File: src/rtl/i2c_ctrl_pkg.sv
// i2c_ctrl_pkg: shared FSM states, response codes and counter sizing for the I2C transfer arbiter
package i2c_ctrl_pkg;
    typedef enum logic [2:0] {
        S_IDLE,
        S_LAUNCH,
        S_WAIT_BUSY,
        S_WAIT_DONE,
        S_DRAIN,
        S_RESP
    } state_t;

    typedef enum logic [1:0] {
        RSP_OK      = 2'b00,
        RSP_NACK    = 2'b01,
        RSP_TIMEOUT = 2'b10
    } rsp_status_t;

    function automatic int cnt_width(input int max_val);
        return (max_val < 1) ? 1 : $clog2(max_val + 1);
    endfunction
endpackage

File: src/rtl/rr_arbiter.sv
// rr_arbiter: one-hot round-robin picker; search starts at the pointer, pointer moves past each winner
module rr_arbiter #(
    parameter int N = 4,
    localparam int IW = (N > 1) ? $clog2(N) : 1
) (
    input  logic          clk,
    input  logic          rst,
    input  logic [N-1:0]  req,
    input  logic          advance,
    output logic [N-1:0]  grant,
    output logic [IW-1:0] idx
);
    logic [IW-1:0] r_ptr;
    logic [IW-1:0] w_cand;

    always_comb begin
        grant  = '0;
        idx    = '0;
        w_cand = '0;
        for (int i = N - 1; i >= 0; i--) begin
            w_cand = IW'((int'(r_ptr) + i) % N);
            if (req[w_cand]) begin
                grant         = '0;
                grant[w_cand] = 1'b1;
                idx           = w_cand;
            end
        end
    end

    always_ff @(posedge clk or posedge rst) begin
        if (rst)
            r_ptr <= '0;
        else if (advance && |req)
            r_ptr <= (idx == IW'(N - 1)) ? '0 : idx + IW'(1);
    end
endmodule

File: src/rtl/i2c_xfer_arbiter.sv
// i2c_xfer_arbiter: round-robin sharing of one I2C master among NUM_REQ requesters with NACK retry and watchdog
module i2c_xfer_arbiter
    import i2c_ctrl_pkg::*;
#(
    parameter int NUM_REQ        = 4,
    parameter int TIMEOUT_CYCLES = 200000,
    parameter int MAX_RETRY      = 1
) (
    input  logic                          clk,
    input  logic                          rst,
    input  logic [NUM_REQ-1:0]            req,
    input  logic [NUM_REQ-1:0][7:0][7:0]  req_data,
    input  logic [NUM_REQ-1:0][2:0]       req_num_bytes,
    output logic [NUM_REQ-1:0]            gnt,
    output logic [NUM_REQ-1:0]            rsp_valid,
    output logic [1:0]                    rsp_status,
    output logic                          m_start,
    output logic [7:0][7:0]               m_data_array,
    output logic [2:0]                    m_num_bytes,
    input  logic                          m_busy,
    input  logic                          m_done,
    input  logic                          m_ack_error
);
    localparam int IW  = (NUM_REQ > 1) ? $clog2(NUM_REQ) : 1;
    localparam int WDW = cnt_width(TIMEOUT_CYCLES);
    localparam int RTW = cnt_width(MAX_RETRY);
    localparam logic [WDW-1:0] WD_MAX  = WDW'(TIMEOUT_CYCLES);
    localparam logic [WDW-1:0] WD_LAST = WDW'(TIMEOUT_CYCLES - 1);
    localparam logic [RTW-1:0] RT_MAX  = RTW'(MAX_RETRY);

    state_t               r_state, w_next;
    logic [NUM_REQ-1:0]   r_gnt, w_arb_gnt;
    logic [IW-1:0]        w_arb_idx;
    logic [7:0][7:0]      r_data;
    logic [2:0]           r_nbytes;
    rsp_status_t          r_status;
    logic [RTW-1:0]       r_retry;
    logic [WDW-1:0]       r_wdog;
    logic                 w_grant, w_timeout, w_retry, w_watch;

    assign w_grant   = (r_state == S_IDLE) && |req && !m_busy;
    assign w_watch   = (r_state == S_WAIT_BUSY) || (r_state == S_WAIT_DONE);
    assign w_timeout = r_wdog >= WD_LAST;
    assign w_retry   = (r_status == RSP_NACK) && (r_retry < RT_MAX);

    rr_arbiter #(.N(NUM_REQ)) u_arb (
        .clk     (clk),
        .rst     (rst),
        .req     (req),
        .advance (w_grant),
        .grant   (w_arb_gnt),
        .idx     (w_arb_idx)
    );

    always_ff @(posedge clk or posedge rst) begin
        if (rst)
            r_state <= S_IDLE;
        else
            r_state <= w_next;
    end

    always_comb begin
        w_next    = r_state;
        m_start   = r_state == S_LAUNCH;
        gnt       = (r_state == S_RESP) ? '0 : r_gnt;
        rsp_valid = (r_state == S_RESP) ? r_gnt : '0;
        case (r_state)
            S_IDLE:      w_next = w_grant ? S_LAUNCH : S_IDLE;
            S_LAUNCH:    w_next = S_WAIT_BUSY;
            S_WAIT_BUSY: w_next = m_busy ? S_WAIT_DONE : w_timeout ? S_DRAIN : S_WAIT_BUSY;
            S_WAIT_DONE: w_next = (m_done || w_timeout) ? S_DRAIN : S_WAIT_DONE;
            S_DRAIN:     w_next = m_busy ? S_DRAIN : w_retry ? S_LAUNCH : S_RESP;
            S_RESP:      w_next = S_IDLE;
            default:     w_next = S_IDLE;
        endcase
    end

    // Retry count is cleared at grant so a NACK relaunch keeps its attempt history.
    always_ff @(posedge clk or posedge rst) begin
        if (rst) begin
            r_gnt    <= '0;
            r_data   <= '0;
            r_nbytes <= '0;
            r_status <= RSP_OK;
            r_retry  <= '0;
            r_wdog   <= '0;
        end else begin
            if (w_grant) begin
                r_gnt    <= w_arb_gnt;
                r_data   <= req_data[w_arb_idx];
                r_nbytes <= req_num_bytes[w_arb_idx];
                r_retry  <= '0;
            end
            if (r_state == S_LAUNCH) begin
                r_wdog   <= '0;
                r_status <= RSP_OK;
            end
            if (w_watch)
                r_wdog <= (r_wdog == WD_MAX) ? r_wdog : r_wdog + WDW'(1);
            if (w_watch && w_next == S_DRAIN)
                r_status <= (r_state == S_WAIT_DONE && m_done) ?
                            (m_ack_error ? RSP_NACK : RSP_OK) : RSP_TIMEOUT;
            if (r_state == S_DRAIN && w_next == S_LAUNCH)
                r_retry <= r_retry + RTW'(1);
            if (r_state == S_RESP)
                r_gnt <= '0;
        end
    end

    assign rsp_status   = r_status;
    assign m_data_array = r_data;
    assign m_num_bytes  = r_nbytes;
endmodule
File: config.mk
export PLATFORM = asap7
export DESIGN_NAME = i2c_xfer_arbiter
export DESIGN_NICKNAME = d
export VERILOG_FILES = /design/src/rtl/i2c_ctrl_pkg.sv /design/src/rtl/rr_arbiter.sv /design/src/rtl/i2c_xfer_arbiter.sv
export SDC_FILE = /design/constraint.sdc
export NUM_CORES = 1
export LEC_CHECK = 0
export BUFFER_PORTS_ARGS = -buffer_cell BUFx4_ASAP7_75t_R
export CAP_MARGIN = 20
export CORE_MARGIN = 1.5
export CORE_UTILIZATION = 52
export CORNER = WC
export CTS_CLUSTER_DIAMETER = 10
export CTS_CLUSTER_SIZE = 12
export DETAILED_ROUTE_END_ITERATION = 7
export PLACE_DENSITY_LB_ADDON = 0.25
export REMOVE_ABC_BUFFERS = 1
export SYNTH_ARGS = -nofsm -noshare
export SYNTH_HDL_FRONTEND = slang
export SYNTH_SLANG_ARGS = --single-unit
File: constraint.sdc
# times in ps, capacitances in fF
create_clock -name clk -period 760 [get_ports clk]
set_input_delay 152 -clock clk [delete_from_list [all_inputs] [get_ports clk]]
set_output_delay 152 -clock clk [all_outputs]
set_load 0.5 [all_outputs]
* Word level (Yosys, flattened, before mapping) *
Index checks and enable logic that the tools add are counted.

operators by class
  $add $sub $neg = 6
  $lt $le $gt $ge = 11
  equality and inequality tests = 11
  muxes and demuxes = 49
  reductions and logical operators = 21

operators by type and width
  operator               count
  $bmux 64 s2            1
  $mux 64                1
  $mux 18                3
  $mux 4                 8
  $add 18x1->18 const B  1
  $eq 18x18->1 const B   1
  $ge 18x18->1 const B   1
  $mux 3                 6
  $mux 2                 8
  $lt 2x3->1 const B     5
  $pmux 3 s5             1
  $mux 1                 12
  $logic_and 1x1->1      11
  $eq 3x3->1 const B     3
  $bmux 1 s2             4
  $demux 1 s2            4
  $ge 2x1->1 const B     4
  $reduce_bool 2->1      4
  $bmux 3 s2             1
  $eq 3x1->1 const B     2
  $eq 3x2->1 const B     2
  $add 2x1->2 const B    2
  $add 2x2->2 const B    2
  $reduce_or 4->1        1
  other kinds (9)        10

word-level totals
  register bits = 97
  input bits = 277
  output and inout bits = 78
  logic and storage cells = 113

* Depth between registers and ports, before layout *
Gate-level depths: netlist of the first run.

  depth in word-level cells = 11
  gate-level depth with buffers = 10
  depth with buffers taken out = 6

* Cells and area by module *
A second synthesis of the first run with hierarchy kept.

second synthesis, totals
  cell total of the unflattened synthesis = 948
  area total of the unflattened synthesis = 109.233 µm²

by module, submodules not included
  module            times used  cells an instance  area each (µm²)  sequential area each (µm²)
  i2c_xfer_arbiter  1           901                103.824          36.013
  rr_arbiter        1           47                 5.409            0.758

* Worst setup path after synthesis of the first run *
No wires, ideal clock.

  path kind = register to register
  start point = reg r_wdog[0]
  end point = reg r_wdog[16]
  library setup time = 34.0 ps
  data arrival time = 522.4 ps
  data required time = 726.0 ps
  path slack = 203.6 ps
  cell stages (with the launch flop) = 7
  path buffers = 0
  period minus slack after synthesis = 556.4 ps
  cell sequence = DFFASRHQNx1 > OR5x1 > OR4x1 > OR4x2 > OR5x1 > XOR2x2 > AND2x2

on the way
  longest elaborated chain between the ends = 3
  elaborated cells between the ends (all ways) = 6
  those cells by class = 1 x add/sub; 2 x eq/ne; 2 x mux; 1 x reduce/logical

ends and longest elaborated chain
  what                                           RTL line                RTL
  start, declared                                i2c_xfer_arbiter.sv:38  logic [WDW-1:0] r_wdog;
  start signal, assigned                         i2c_xfer_arbiter.sv:99  r_wdog <= (r_wdog == WD_MAX) ? r_wdog : r_wdog + WDW'(1);
  $add 18x1->18 or $eq 18x18->1 (tied branches)  i2c_xfer_arbiter.sv:99
  $mux 18 or $ne 2x2->1 (tied branches)          n/a
  $mux 18 or $reduce_and 2->1 (tied branches)    n/a

Several ways; a longest one is shown, not always the timed one. The select of a mux whose other input is x is not followed.
A chain may end at the register's enable or synchronous reset.

* Worst setup path in the final report of the first run *
  start point = reg r_state[2]
  end point = out m_start

on the way
  longest elaborated chain between the ends = 1

ends and longest elaborated chain
  what                    RTL line                RTL
  start, declared         i2c_xfer_arbiter.sv:31  state_t r_state, w_next;
  start signal, assigned  i2c_xfer_arbiter.sv:59  r_state <= w_next;
  $eq 3x1->1              i2c_xfer_arbiter.sv:64  m_start = r_state == S_LAUNCH;
  end, declared           i2c_xfer_arbiter.sv:17  output logic m_start,

Every way passes these cells.

==> impl_metrics.yaml, run 1 <==
timing:
  finalCritPeriodShare_pct: 81.21
  fmax_ghz: 1.620
  relSlewSlack_pct: 4.694
  rsz0062_at_grt: "false"
  setup_ws_ps: 142.8
  hold_slack_ps: 68.86
  slew_violations: 0
  worst_slew_pin_slew_ps: 305.0
  hold_viol: 0
  clock_skew_ps: 7.158
  finalSetupViolCount: 0
  post-route-min-period_ps: 617.2
finish:
  drive_gt1_share_pct: 66.69
  area_growth_pct: 35.39
  utilization_pct: 71.30
  diodes: 0
  nets: 1602
  design_area_um2: 159.0
logic_synthesis:
  postSynthCellCount: 925
  netlist_area_um2: 117.4
  avgSynthCellArea_um2: 0.1269
  yosysUniqueCellTypes: 34
  ys_seq_area_share_pct: 31.32
  ys_ff_latch: 97
  yosys_warnings: 1
routing:
  via_per_inst: 6.743
  wl_m4_um: 526
  m3RoutedLength_um: 1354
  drt_pass1_iterations: 4
  ant_nets: 0
  num_vias: 9710
  drt-m2-wl_um: 975
  drc: 0
  wl_per_cell_um: 2.281
  routed_wl_um: 3285
  drt_iter0_markers: 108
clocking:
  cts_tree: "done"
  postCtsHoldBufs: 0
  numClockSinks: 97
  cts_resized: 0
  clock_path_buffers: 2
  clock_latency_ps: 98
  cts-root-buf: "BUFx4"
  cts_htree_levels: 3
  cts_setup_buffers: 0
  cts_buffers: 9
  clkTransAtPathRegs_ps: 43
global_route:
  gr-total-overflow: 0
  grt_pass1_wl_um: 4936
  first_global_vias: 9470
  track_usage_pct: 12.03
  grt_max_degree: 115
floorplanning:
  core_um2: 222.9
  io-pin-count: 355
  die_x_um: 18.03
  initial_core_util_pct: 52.66
  rows: 55
  die_h_um: 18.03
  die-area_um2: 324.9
worst_setup_path:
  path_max_fanout: 14
  crit_type: "reg -> out"
  arrival_ps: 465
  endpoint_kind: "output port"
  cp.required_ps: 608
  crit_path_start_kind: "flop"
pwr:
  powerDensity_nw_per_um2: 5597
  p_leak_nw: 1867
  power.total_uw: 889.7
  vdd_ir_drop_max_mv: 2.706
placed_design:
  place.gp.congestion: 0.5858
  io_buffers: 354
  hpwl_um: 2549
  postPlaceCellArea_um2: 156.9
  post-place-ws_ps: 172.2
outcome:
  status: "completed"
run:
  drv_cap: 0
min_path:
  hold_path.class: "in -> reg"
-- critical path: stages, from the launching register on --
cell and delay (ps):
DFFASRHQNx1 140, INVx1 50, OR3x1 97, INVx1 31
BUFx4 47
-- flip-flops by register name (all words and copies together), names as in the netlist --
name          cells
m_data_array     64
r_wdog           18
r_gnt             4
m_num_bytes       3
r_state           3
rsp_status        2
u_arb.r_ptr       2
r_retry           1
-- path summary, 6_finish.rpt --
path	startpoint	to	slack [ps]	cells past startpoint
max	r_state[2]$_DFF_PP0_	m_start	143	4
min	m_done	rsp_status[1]$_DFFE_PP0P_	69	2
max reg2reg	r_wdog[0]$_DFFE_PP0P_	r_wdog[16]$_DFFE_PP0P_	167	6
min reg2reg	r_retry$_DFFE_PP0P_	r_retry$_DFFE_PP0P_	83	1
max in group asynchronous	rst	m_data_array[20]$_DFFE_PP0P_	458	3
min in group asynchronous	rst	m_data_array[45]$_DFFE_PP0P_	99	2
-- layout by cell type (no fill, tap or decap), types with 3 or more instances in the layout --
| cell | n |
|---|---|
| BUFx8 | 4 |
| OR3x1 | 10 |
| AND3x1 | 17 |
| OA31x2 | 67 |
| NAND2x1 | 7 |
| BUFx4 | 363 |
| XOR2x2 | 5 |
| INVx1 | 84 |
| OAI21x1 | 12 |
| BUFx5 | 5 |
| NOR2x1 | 10 |
| BUFx2 | 6 |
| AOI21x1 | 7 |
| AO22x1 | 3 |
| DFFASRHQNx1 | 97 |
| TIEHIx1 | 97 |
| OR4x1 | 4 |
| AND2x2 | 278 |
| OA21x2 | 139 |
| AO21x1 | 82 |
-- layout make-up --
cell class | count | area (um2)
Multi-Input combinational cell | 667 | 71.41
Fill cell | 1187 | 63.98
Timing Repair Buffer | 368 | 37.53
Sequential cell | 97 | 36.77
Tie cell | 97 | 4.243
Inverter | 85 | 3.762
Tap cell | 110 | 3.208
Clock buffer | 14 | 1.823
Clock inverter | 2 | 0.2041
-- per-stage QoR --
stage / setup TNS [ps] / std cells
after floorplan: -30849 / 946
after global placement: 0 / 1424
after detailed placement: 0 / 1424
after CTS: 0 / 1440
after global routing: 0 / 1440
final: 0 / 1440
-- cell usage after synthesis, drive strengths merged --
cell | n | area (um2)
AND2 | 278 | 24.32
AND3 | 17 | 1.487
AND4 | 2 | 0.2041
AND5 | 1 | 0.1166
AO21 | 83 | 7.275
AO211 | 1 | 0.2333
AO22 | 4 | 0.5249
AO221 | 1 | 0.1458
AO32 | 2 | 0.2333
AO33 | 1 | 0.1458
AOI21 | 7 | 0.8165
AOI22 | 1 | 0.1458
AOI221 | 1 | 0.2041
BUF | 75 | 5.468
DFFASRHQN | 97 | 36.77
INV | 85 | 3.718
NAND2 | 7 | 0.6124
NOR2 | 10 | 0.8748
NOR3 | 2 | 0.3208
OA21 | 139 | 14.19
OA211 | 2 | 0.2333
OA31 | 67 | 14.65
OAI21 | 12 | 1.400
OAI22 | 1 | 0.1458
OR2 | 4 | 0.4082
OR3 | 10 | 0.8748
OR4 | 6 | 0.6415
OR5 | 2 | 0.2333
TIEHI | 1 | 0.04374
XNOR2 | 1 | 0.1604
XOR2 | 5 | 0.8019
-- routing by layer --
metal	share of wire, %	GRT usage [%]	vias up
M6	0	0	8
M1	-	-	3783
M2	30	22.86	4912
M3	41	20.63	738
M4	16	7.730	259
M5	13	9.205	10
M7	0	0	-
-- logic make-up (layout without fill, tap and decap cells) --
logic type | after synthesis | in the layout | share of synthesized area (%)
other | 1 | 97 | 0.03726
xor gates and xnor gates | 6 | 6 | 0.8197
buffers and inverters | 160 | 469 | 7.824
and+or+nand+nor | 339 | 339 | 25.63
AOI/OAI and AO/OA | 322 | 322 | 34.36
DFF | 97 | 97 | 31.32
-- where the power goes --
part           total, mW  internal, mW  switching (mW)
clock             0.0772        0.0362          0.0410
sequential         0.215         0.191          0.0237
combinational      0.598         0.362           0.235
total              0.890         0.589           0.299
Note: power is estimated with default switching activity, not from simulation.
==> run 2, diff against run 1 <==
Settings changed: ABC_AREA set to 1, CORE_UTILIZATION 52 to 48.
Clock period 760 ps to 560 ps, I/O delays scaled along.
==> impl_metrics.yaml, run 2 <==
outcome:
  violations: "negative setup slack"
  status: "finished, violations left"
floorplanning:
  io-pin-count: 355
  die_h_um: 19.54
  initial_core_util_pct: 49.06
  rows: 60
  die-area_um2: 381.9
  die_x_um: 19.54
  core_um2: 267.7
logic_synthesis:
  avgSynthCellArea_um2: 0.1147
  synth_ff_type: "DFFASRHQNx1"
  async_flop_share_pct: 100.0
  yosys_warnings: 1
  postSynthCellCount: 1145
  ys_seq_area_share_pct: 28.00
  ys_top_cells_by_count: "INVx1, NOR2x1, AOI21x1, OAI21x1, AND2x2"
  yosys-top-cells-area: "DFFASRHQNx1, AOI21x1, NOR2x1"
  ys_ff_latch: 97
  yosysUniqueCellTypes: 34
  netlist_area_um2: 131.3
  synth_top_area_cell: "DFFASRHQNx1"
  yosysMostFrequentCell: "INVx1"
  yosysTopAreaCellShare_pct: 28.00
timing:
  relSlewSlack_pct: 30.13
  fmax_ghz: 1.744
  finalCritPeriodShare_pct: 102.4
  slew_violations: 0
  worst_slew_pin_slew_ps: 223.6
  setup_ws_ps: -13.28
  post-route-min-period_ps: 573.3
  clock_skew_ps: 7.179
  rsz0062_at_grt: "true"
  hold_slack_ps: 59.86
  finalSetupViolCount: 49
  hold_viol: 0
placed_design:
  hpwl_um: 3214
  post-place-ws_ps: -6.450
  io_buffers: 354
  place.gp.congestion: 0.5826
global_route:
  grt_max_degree: 58
  gr-total-overflow: 0
  first_global_vias: 10870
  grt_pass1_wl_um: 5898
  track_usage_pct: 12.12
worst_setup_path:
  cp_top_family: "buffers and inverters"
  timing.rr.start: "u_arb.r_ptr[0]$_DFFE_PP0P_"
  crit_type: "reg -> reg"
  endpoint_kind: "flop"
  reg2reg_setup_slack_ps: -13
  cp_slowest_stage_delay_ps: 124
  path_cells: "BUFx6f -> NAND2x2 -> AOI21x1 -> NOR2x1 -> BUFx3 -> OAI21x1 -> NOR2x2 -> BUFx3 -> OAI21x1 -> BUFx6f -> BUFx12f -> OAI21x1 -> NOR2x1 -> AOI21x1"
  critPathSlowestCell: "DFFASRHQNx1"
  worst-path-buf-inv: 5
  arrival_ps: 643
  crit_top_cell: "OAI21x1"
  crit_path_start_kind: "flop"
  r2r_end: "m_data_array[50]$_DFFE_PP0P_"
  rr_worst_depth: 14
  path_max_fanout: 8
  crit_cells: 14
  cp.required_ps: 629
finish:
  area_growth_pct: 37.39
  final_cell_mix: "BUFx4, INVx1, NOR2x1"
  diodes: 0
  nets: 1891
  utilization_pct: 67.41
  mostFrequentLayoutCell: "BUFx4"
  largest_register_ffs: 64
  drive_gt1_share_pct: 38.54
clocking:
  clock_latency_ps: 98
  cts_buffers: 9
  clkTransAtPathRegs_ps: 45
  postCtsHoldBufs: 0
  clock_path_buffers: 2
  cts_htree_levels: 3
  cts_tree: "done"
  cts-root-buf: "BUFx4"
  numClockSinks: 97
routing:
  routed_wl_um: 3970
  ant_nets: 0
  drc: 0
  drt-m2-wl_um: 1265
  wl_per_cell_um: 2.283
  via_per_inst: 6.624
  wl_m4_um: 639
  top_layer: "M5"
  num_vias: 11520
  drt_pass1_iterations: 4
  m3RoutedLength_um: 1715
  drt_iter0_markers: 205
min_path:
  hold_path.class: "in -> async"
pwr:
  powerDensity_nw_per_um2: 10040
  vdd_ir_drop_max_mv: 6.711
  p_leak_nw: 2005
run:
  drv_cap: 0
-- run 2: changes by cell type in the layout (fill, tap and decap cells not counted), sizes merged, moves of 32 or more --
cell	before	now
NAND3	0	43
OA21	139	41
AOI21	7	139
OAI21	12	105
NOR2	10	157
BUF	382	444
AND2	278	103
AO21	83	10
OA31	67	0
NAND2	7	39
INV	87	249
-- run 2: how the worst max path moves through the flow --
stage,start,slack (ps),end
floorplan,u_arb.r_ptr[0]$_DFFE_PP0P_,-851,m_data_array[0]$_DFFE_PP0P_
global placement,req[1],4,m_data_array[3]$_DFFE_PP0P_
detailed placement,u_arb.r_ptr[0]$_DFFE_PP0P_,-6,m_data_array[53]$_DFFE_PP0P_
CTS,u_arb.r_ptr[0]$_DFFE_PP0P_,-7,m_data_array[3]$_DFFE_PP0P_
global route,u_arb.r_ptr[0]$_DFFE_PP0P_,-29,m_data_array[34]$_DFFE_PP0P_
finish,u_arb.r_ptr[0]$_DFFE_PP0P_,-13,m_data_array[50]$_DFFE_PP0P_
-- run 2: stage by stage --
stage	TNS [ps]	cells	instance area, um2	power [mW]
3_5_place_dp	-95.70	1698	174.6	1.617
5_1_grt	-1298	1739	180.4	1.889
2_1_floorplan	-60405	1169	128.8	1.299
3_3_place_gp	0	1698	174.6	1.605
4_1_cts	-80.14	1722	177.7	1.742
6_report	-236.2	1739	180.4	1.812
-- run 2: where the power goes --
| group | total (mW) | switching [mW] | internal, mW |
|---|---|---|---|
| registers | 0.299 | 0.0425 | 0.256 |
| clock network | 0.0964 | 0.0591 | 0.0373 |
| logic | 1.42 | 0.769 | 0.645 |
-- run 2: metal layers --
layer  GRT usage, %  up-vias
M4            7.307      235
M3            21.81      922
M1                -     4413
M5            6.496        0
M6                0        0
M7                0        -
M2            24.67     5949
-- run 2: cell type report --
type / instances / area (um2)
Clock buffer: 11 / 1.298
Timing Repair Buffer: 433 / 45.90
Tap cell: 120 / 3.499
Fill cell: 1540 / 87.25
Tie cell: 97 / 4.243
Inverter: 244 / 10.80
Clock inverter: 5 / 0.4520
Sequential cell: 97 / 36.77
Multi-Input combinational cell: 732 / 77.48
-- run 2: repair_timing --
item                       4_1_cts  5_1_grt
setup buffers                    6       12
pin swaps                        2       22
resized for setup               13       34
cloned                           2        6
setup endpoints to repair       59       73
-- run 2: cells by family (layout without fill, tap and decap cells) --
kind of cell	count (synthesis)	in the layout	share of synthesized area, %
AND/OR/NAND/NOR	406	407	29.90
XOR/XNOR	13	13	1.587
flip-flops	97	97	28.00
other	1	97	0.03330
buffers and inverters	316	693	13.27
AO/OA/AOI/OAI	312	312	27.22
==> run 3, diff against run 2 <==
Settings changed: CTS_BUF_LIST set to BUFx2_ASAP7_75t_R BUFx4_ASAP7_75t_R BUFx8_ASAP7_75t_R.
==> impl_metrics.yaml, run 3 (synthesis gave the netlist of run 2 again) <==
global_route:
  gr-total-overflow: 0
  track_usage_pct: 12.13
  grt_max_degree: 58
  grt_pass1_wl_um: 5899
  first_global_vias: 10860
worst_setup_path:
  cp.required_ps: 629
  rr_worst_depth: 12
  cp_slowest_stage_delay_ps: 117
  crit_path_start_kind: "flop"
  crit_path_end: "m_data_array[50]$_DFFE_PP0P_"
  critPathSlowestCell: "DFFASRHQNx1"
  path_cells: "BUFx6f -> XNOR2x2 -> NOR2x1 -> NOR2x1 -> AOI21x1 -> BUFx6f -> NAND2x2 -> NAND2x1 -> BUFx10 -> AND2x2 -> OAI21x1 -> AOI21x1"
  endpoint_kind: "flop"
  crit_cells: 12
  crit_type: "reg -> reg"
  arrival_ps: 637
  timing.rr.start: "u_arb.r_ptr[0]$_DFFE_PP0P_"
  reg2reg_setup_slack_ps: -8
  worst-path-buf-inv: 3
  r2r_end: "m_data_array[50]$_DFFE_PP0P_"
  startpoint: "u_arb.r_ptr[0]$_DFFE_PP0P_"
  path_max_fanout: 31
  cp_top_family: "simple AND/OR/NAND/NOR gates"
pwr:
  vdd_ir_drop_max_mv: 6.628
  powerDensity_nw_per_um2: 9952
  p_leak_nw: 1983
timing:
  finalCritPeriodShare_pct: 101.5
  setup_tns_ps: -85.94
  clock_skew_ps: 6.722
  finalSetupViolCount: 32
  hold_viol: 0
  setup_ws_ps: -8.179
  rsz0062_at_grt: "true"
  worst_slew_pin_slew_ps: 226.0
  hold_slack_ps: 59.86
  relSlewSlack_pct: 29.37
  fmax_ghz: 1.760
  post-route-min-period_ps: 568.2
  slew_violations: 0
routing:
  ant_nets: 0
  via_per_inst: 6.572
  drt_iter0_markers: 252
  drt_pass1_iterations: 4
  routed_wl_um: 3932
  num_vias: 11400
  drc: 0
  wl_per_cell_um: 2.266
placed_design:
  place_inst: 1698
  post-place-ws_ps: -6.450
  hpwl_um: 3214
  place.gp.congestion: 0.5826
  io_buffers: 354
clocking:
  cts_tree: "done"
  cts_buffers: 9
  cts-root-buf: "BUFx4"
  numClockSinks: 97
  clkTransAtPathRegs_ps: 45
  cts_htree_levels: 3
  clock_latency_ps: 98
  clock_path_buffers: 2
  postCtsHoldBufs: 0
floorplanning:
  initial_core_util_pct: 49.06
  io-pin-count: 355
  die_h_um: 19.54
  rows: 60
  core_um2: 267.7
  die-area_um2: 381.9
  die_x_um: 19.54
finish:
  drive_gt1_share_pct: 38.08
  mostFrequentLayoutCell: "BUFx4"
  fin_cells: 1735
  final_cell_mix: "BUFx4, INVx1, NOR2x1"
  area_growth_pct: 36.69
  diodes: 0
  largest_register_ffs: 64
  nets: 1887
outcome:
  violations: "negative setup slack"
  status: "finished, violations left"
min_path:
  hold_path.class: "in -> async"
run:
  drv_cap: 0
run 3: cell types whose count changed in the layout (fill, tap and decap cells not counted), sizes merged:
cell,change
BUF,-5
INV,+1
run 3: worst reg2reg max path, stage by stage, from the launching register on:
cell and delay, ps:
DFFASRHQNx1 117, BUFx6f 47, XNOR2x2 62, NOR2x1 30, NOR2x1 26, AOI21x1 36
BUFx6f 36, NAND2x2 18, NAND2x1 28, BUFx10 50, AND2x2 54, OAI21x1 16
AOI21x1 21
run 3: report_power, final:
group          switching (mW)  internal (mW)
registers              0.0426          0.256
logic                   0.760          0.635
clock network          0.0590         0.0318
run 3: layout make-up:
class	instances	area, um2
clock inverter	6	0.5103
tie	97	4.243
sequential	97	36.77
fill	1542	88.17
tap	120	3.499
clock buffer	10	1.094
timing repair buffer	429	45.37
multi-input combinational	732	77.24
inverter	244	10.79
run 3: routing by layer:
layer	routed length, um	vias up	GRT usage (%)
M7	0	-	0
M4	612	233	7.307
M5	350	0	6.496
M1	-	4405	-
M6	0	0	0
M2	1267	5883	24.72
M3	1701	881	21.80
run 3: worst min path at each step:
| stage | startpoint | to | slack [ps] | cells past startpoint |
|---|---|---|---|---|
| floorplan | rsp_status[0]$_DFFE_PP0P_ | rsp_status[0]$_DFFE_PP0P_ | 79 | 1 |
| global placement | rsp_status[0]$_DFFE_PP0P_ | rsp_status[0]$_DFFE_PP0P_ | 83 | 1 |
| detailed placement | r_retry$_DFFE_PP0P_ | r_retry$_DFFE_PP0P_ | 82 | 1 |
| CTS | m_ack_error | rsp_status[0]$_DFFE_PP0P_ | 62 | 4 |
| global route | rst | rsp_status[0]$_DFFE_PP0P_ | 59 | 2 |
| finish | rst | rsp_status[0]$_DFFE_PP0P_ | 60 | 2 |
run 3: timing repair:
action	in CTS	in global routing
setup buffers	6	9
setup endpoints to repair	59	73
cloned	2	4
gates resized for setup	12	25
pin swaps	2	14
hold endpoints to repair	0	0
run 3: stage by stage:
stage | total power, mW | util (%) | instance area [um2]
6_report | 1.787 | 67.06 | 179.5
5_1_grt | 1.865 | 67.06 | 179.5
4_1_cts | 1.735 | 66.30 | 177.5
3_5_place_dp | 1.617 | 65.21 | 174.6
3_3_place_gp | 1.605 | 65.21 | 174.6
2_1_floorplan | 1.299 | - | 128.8
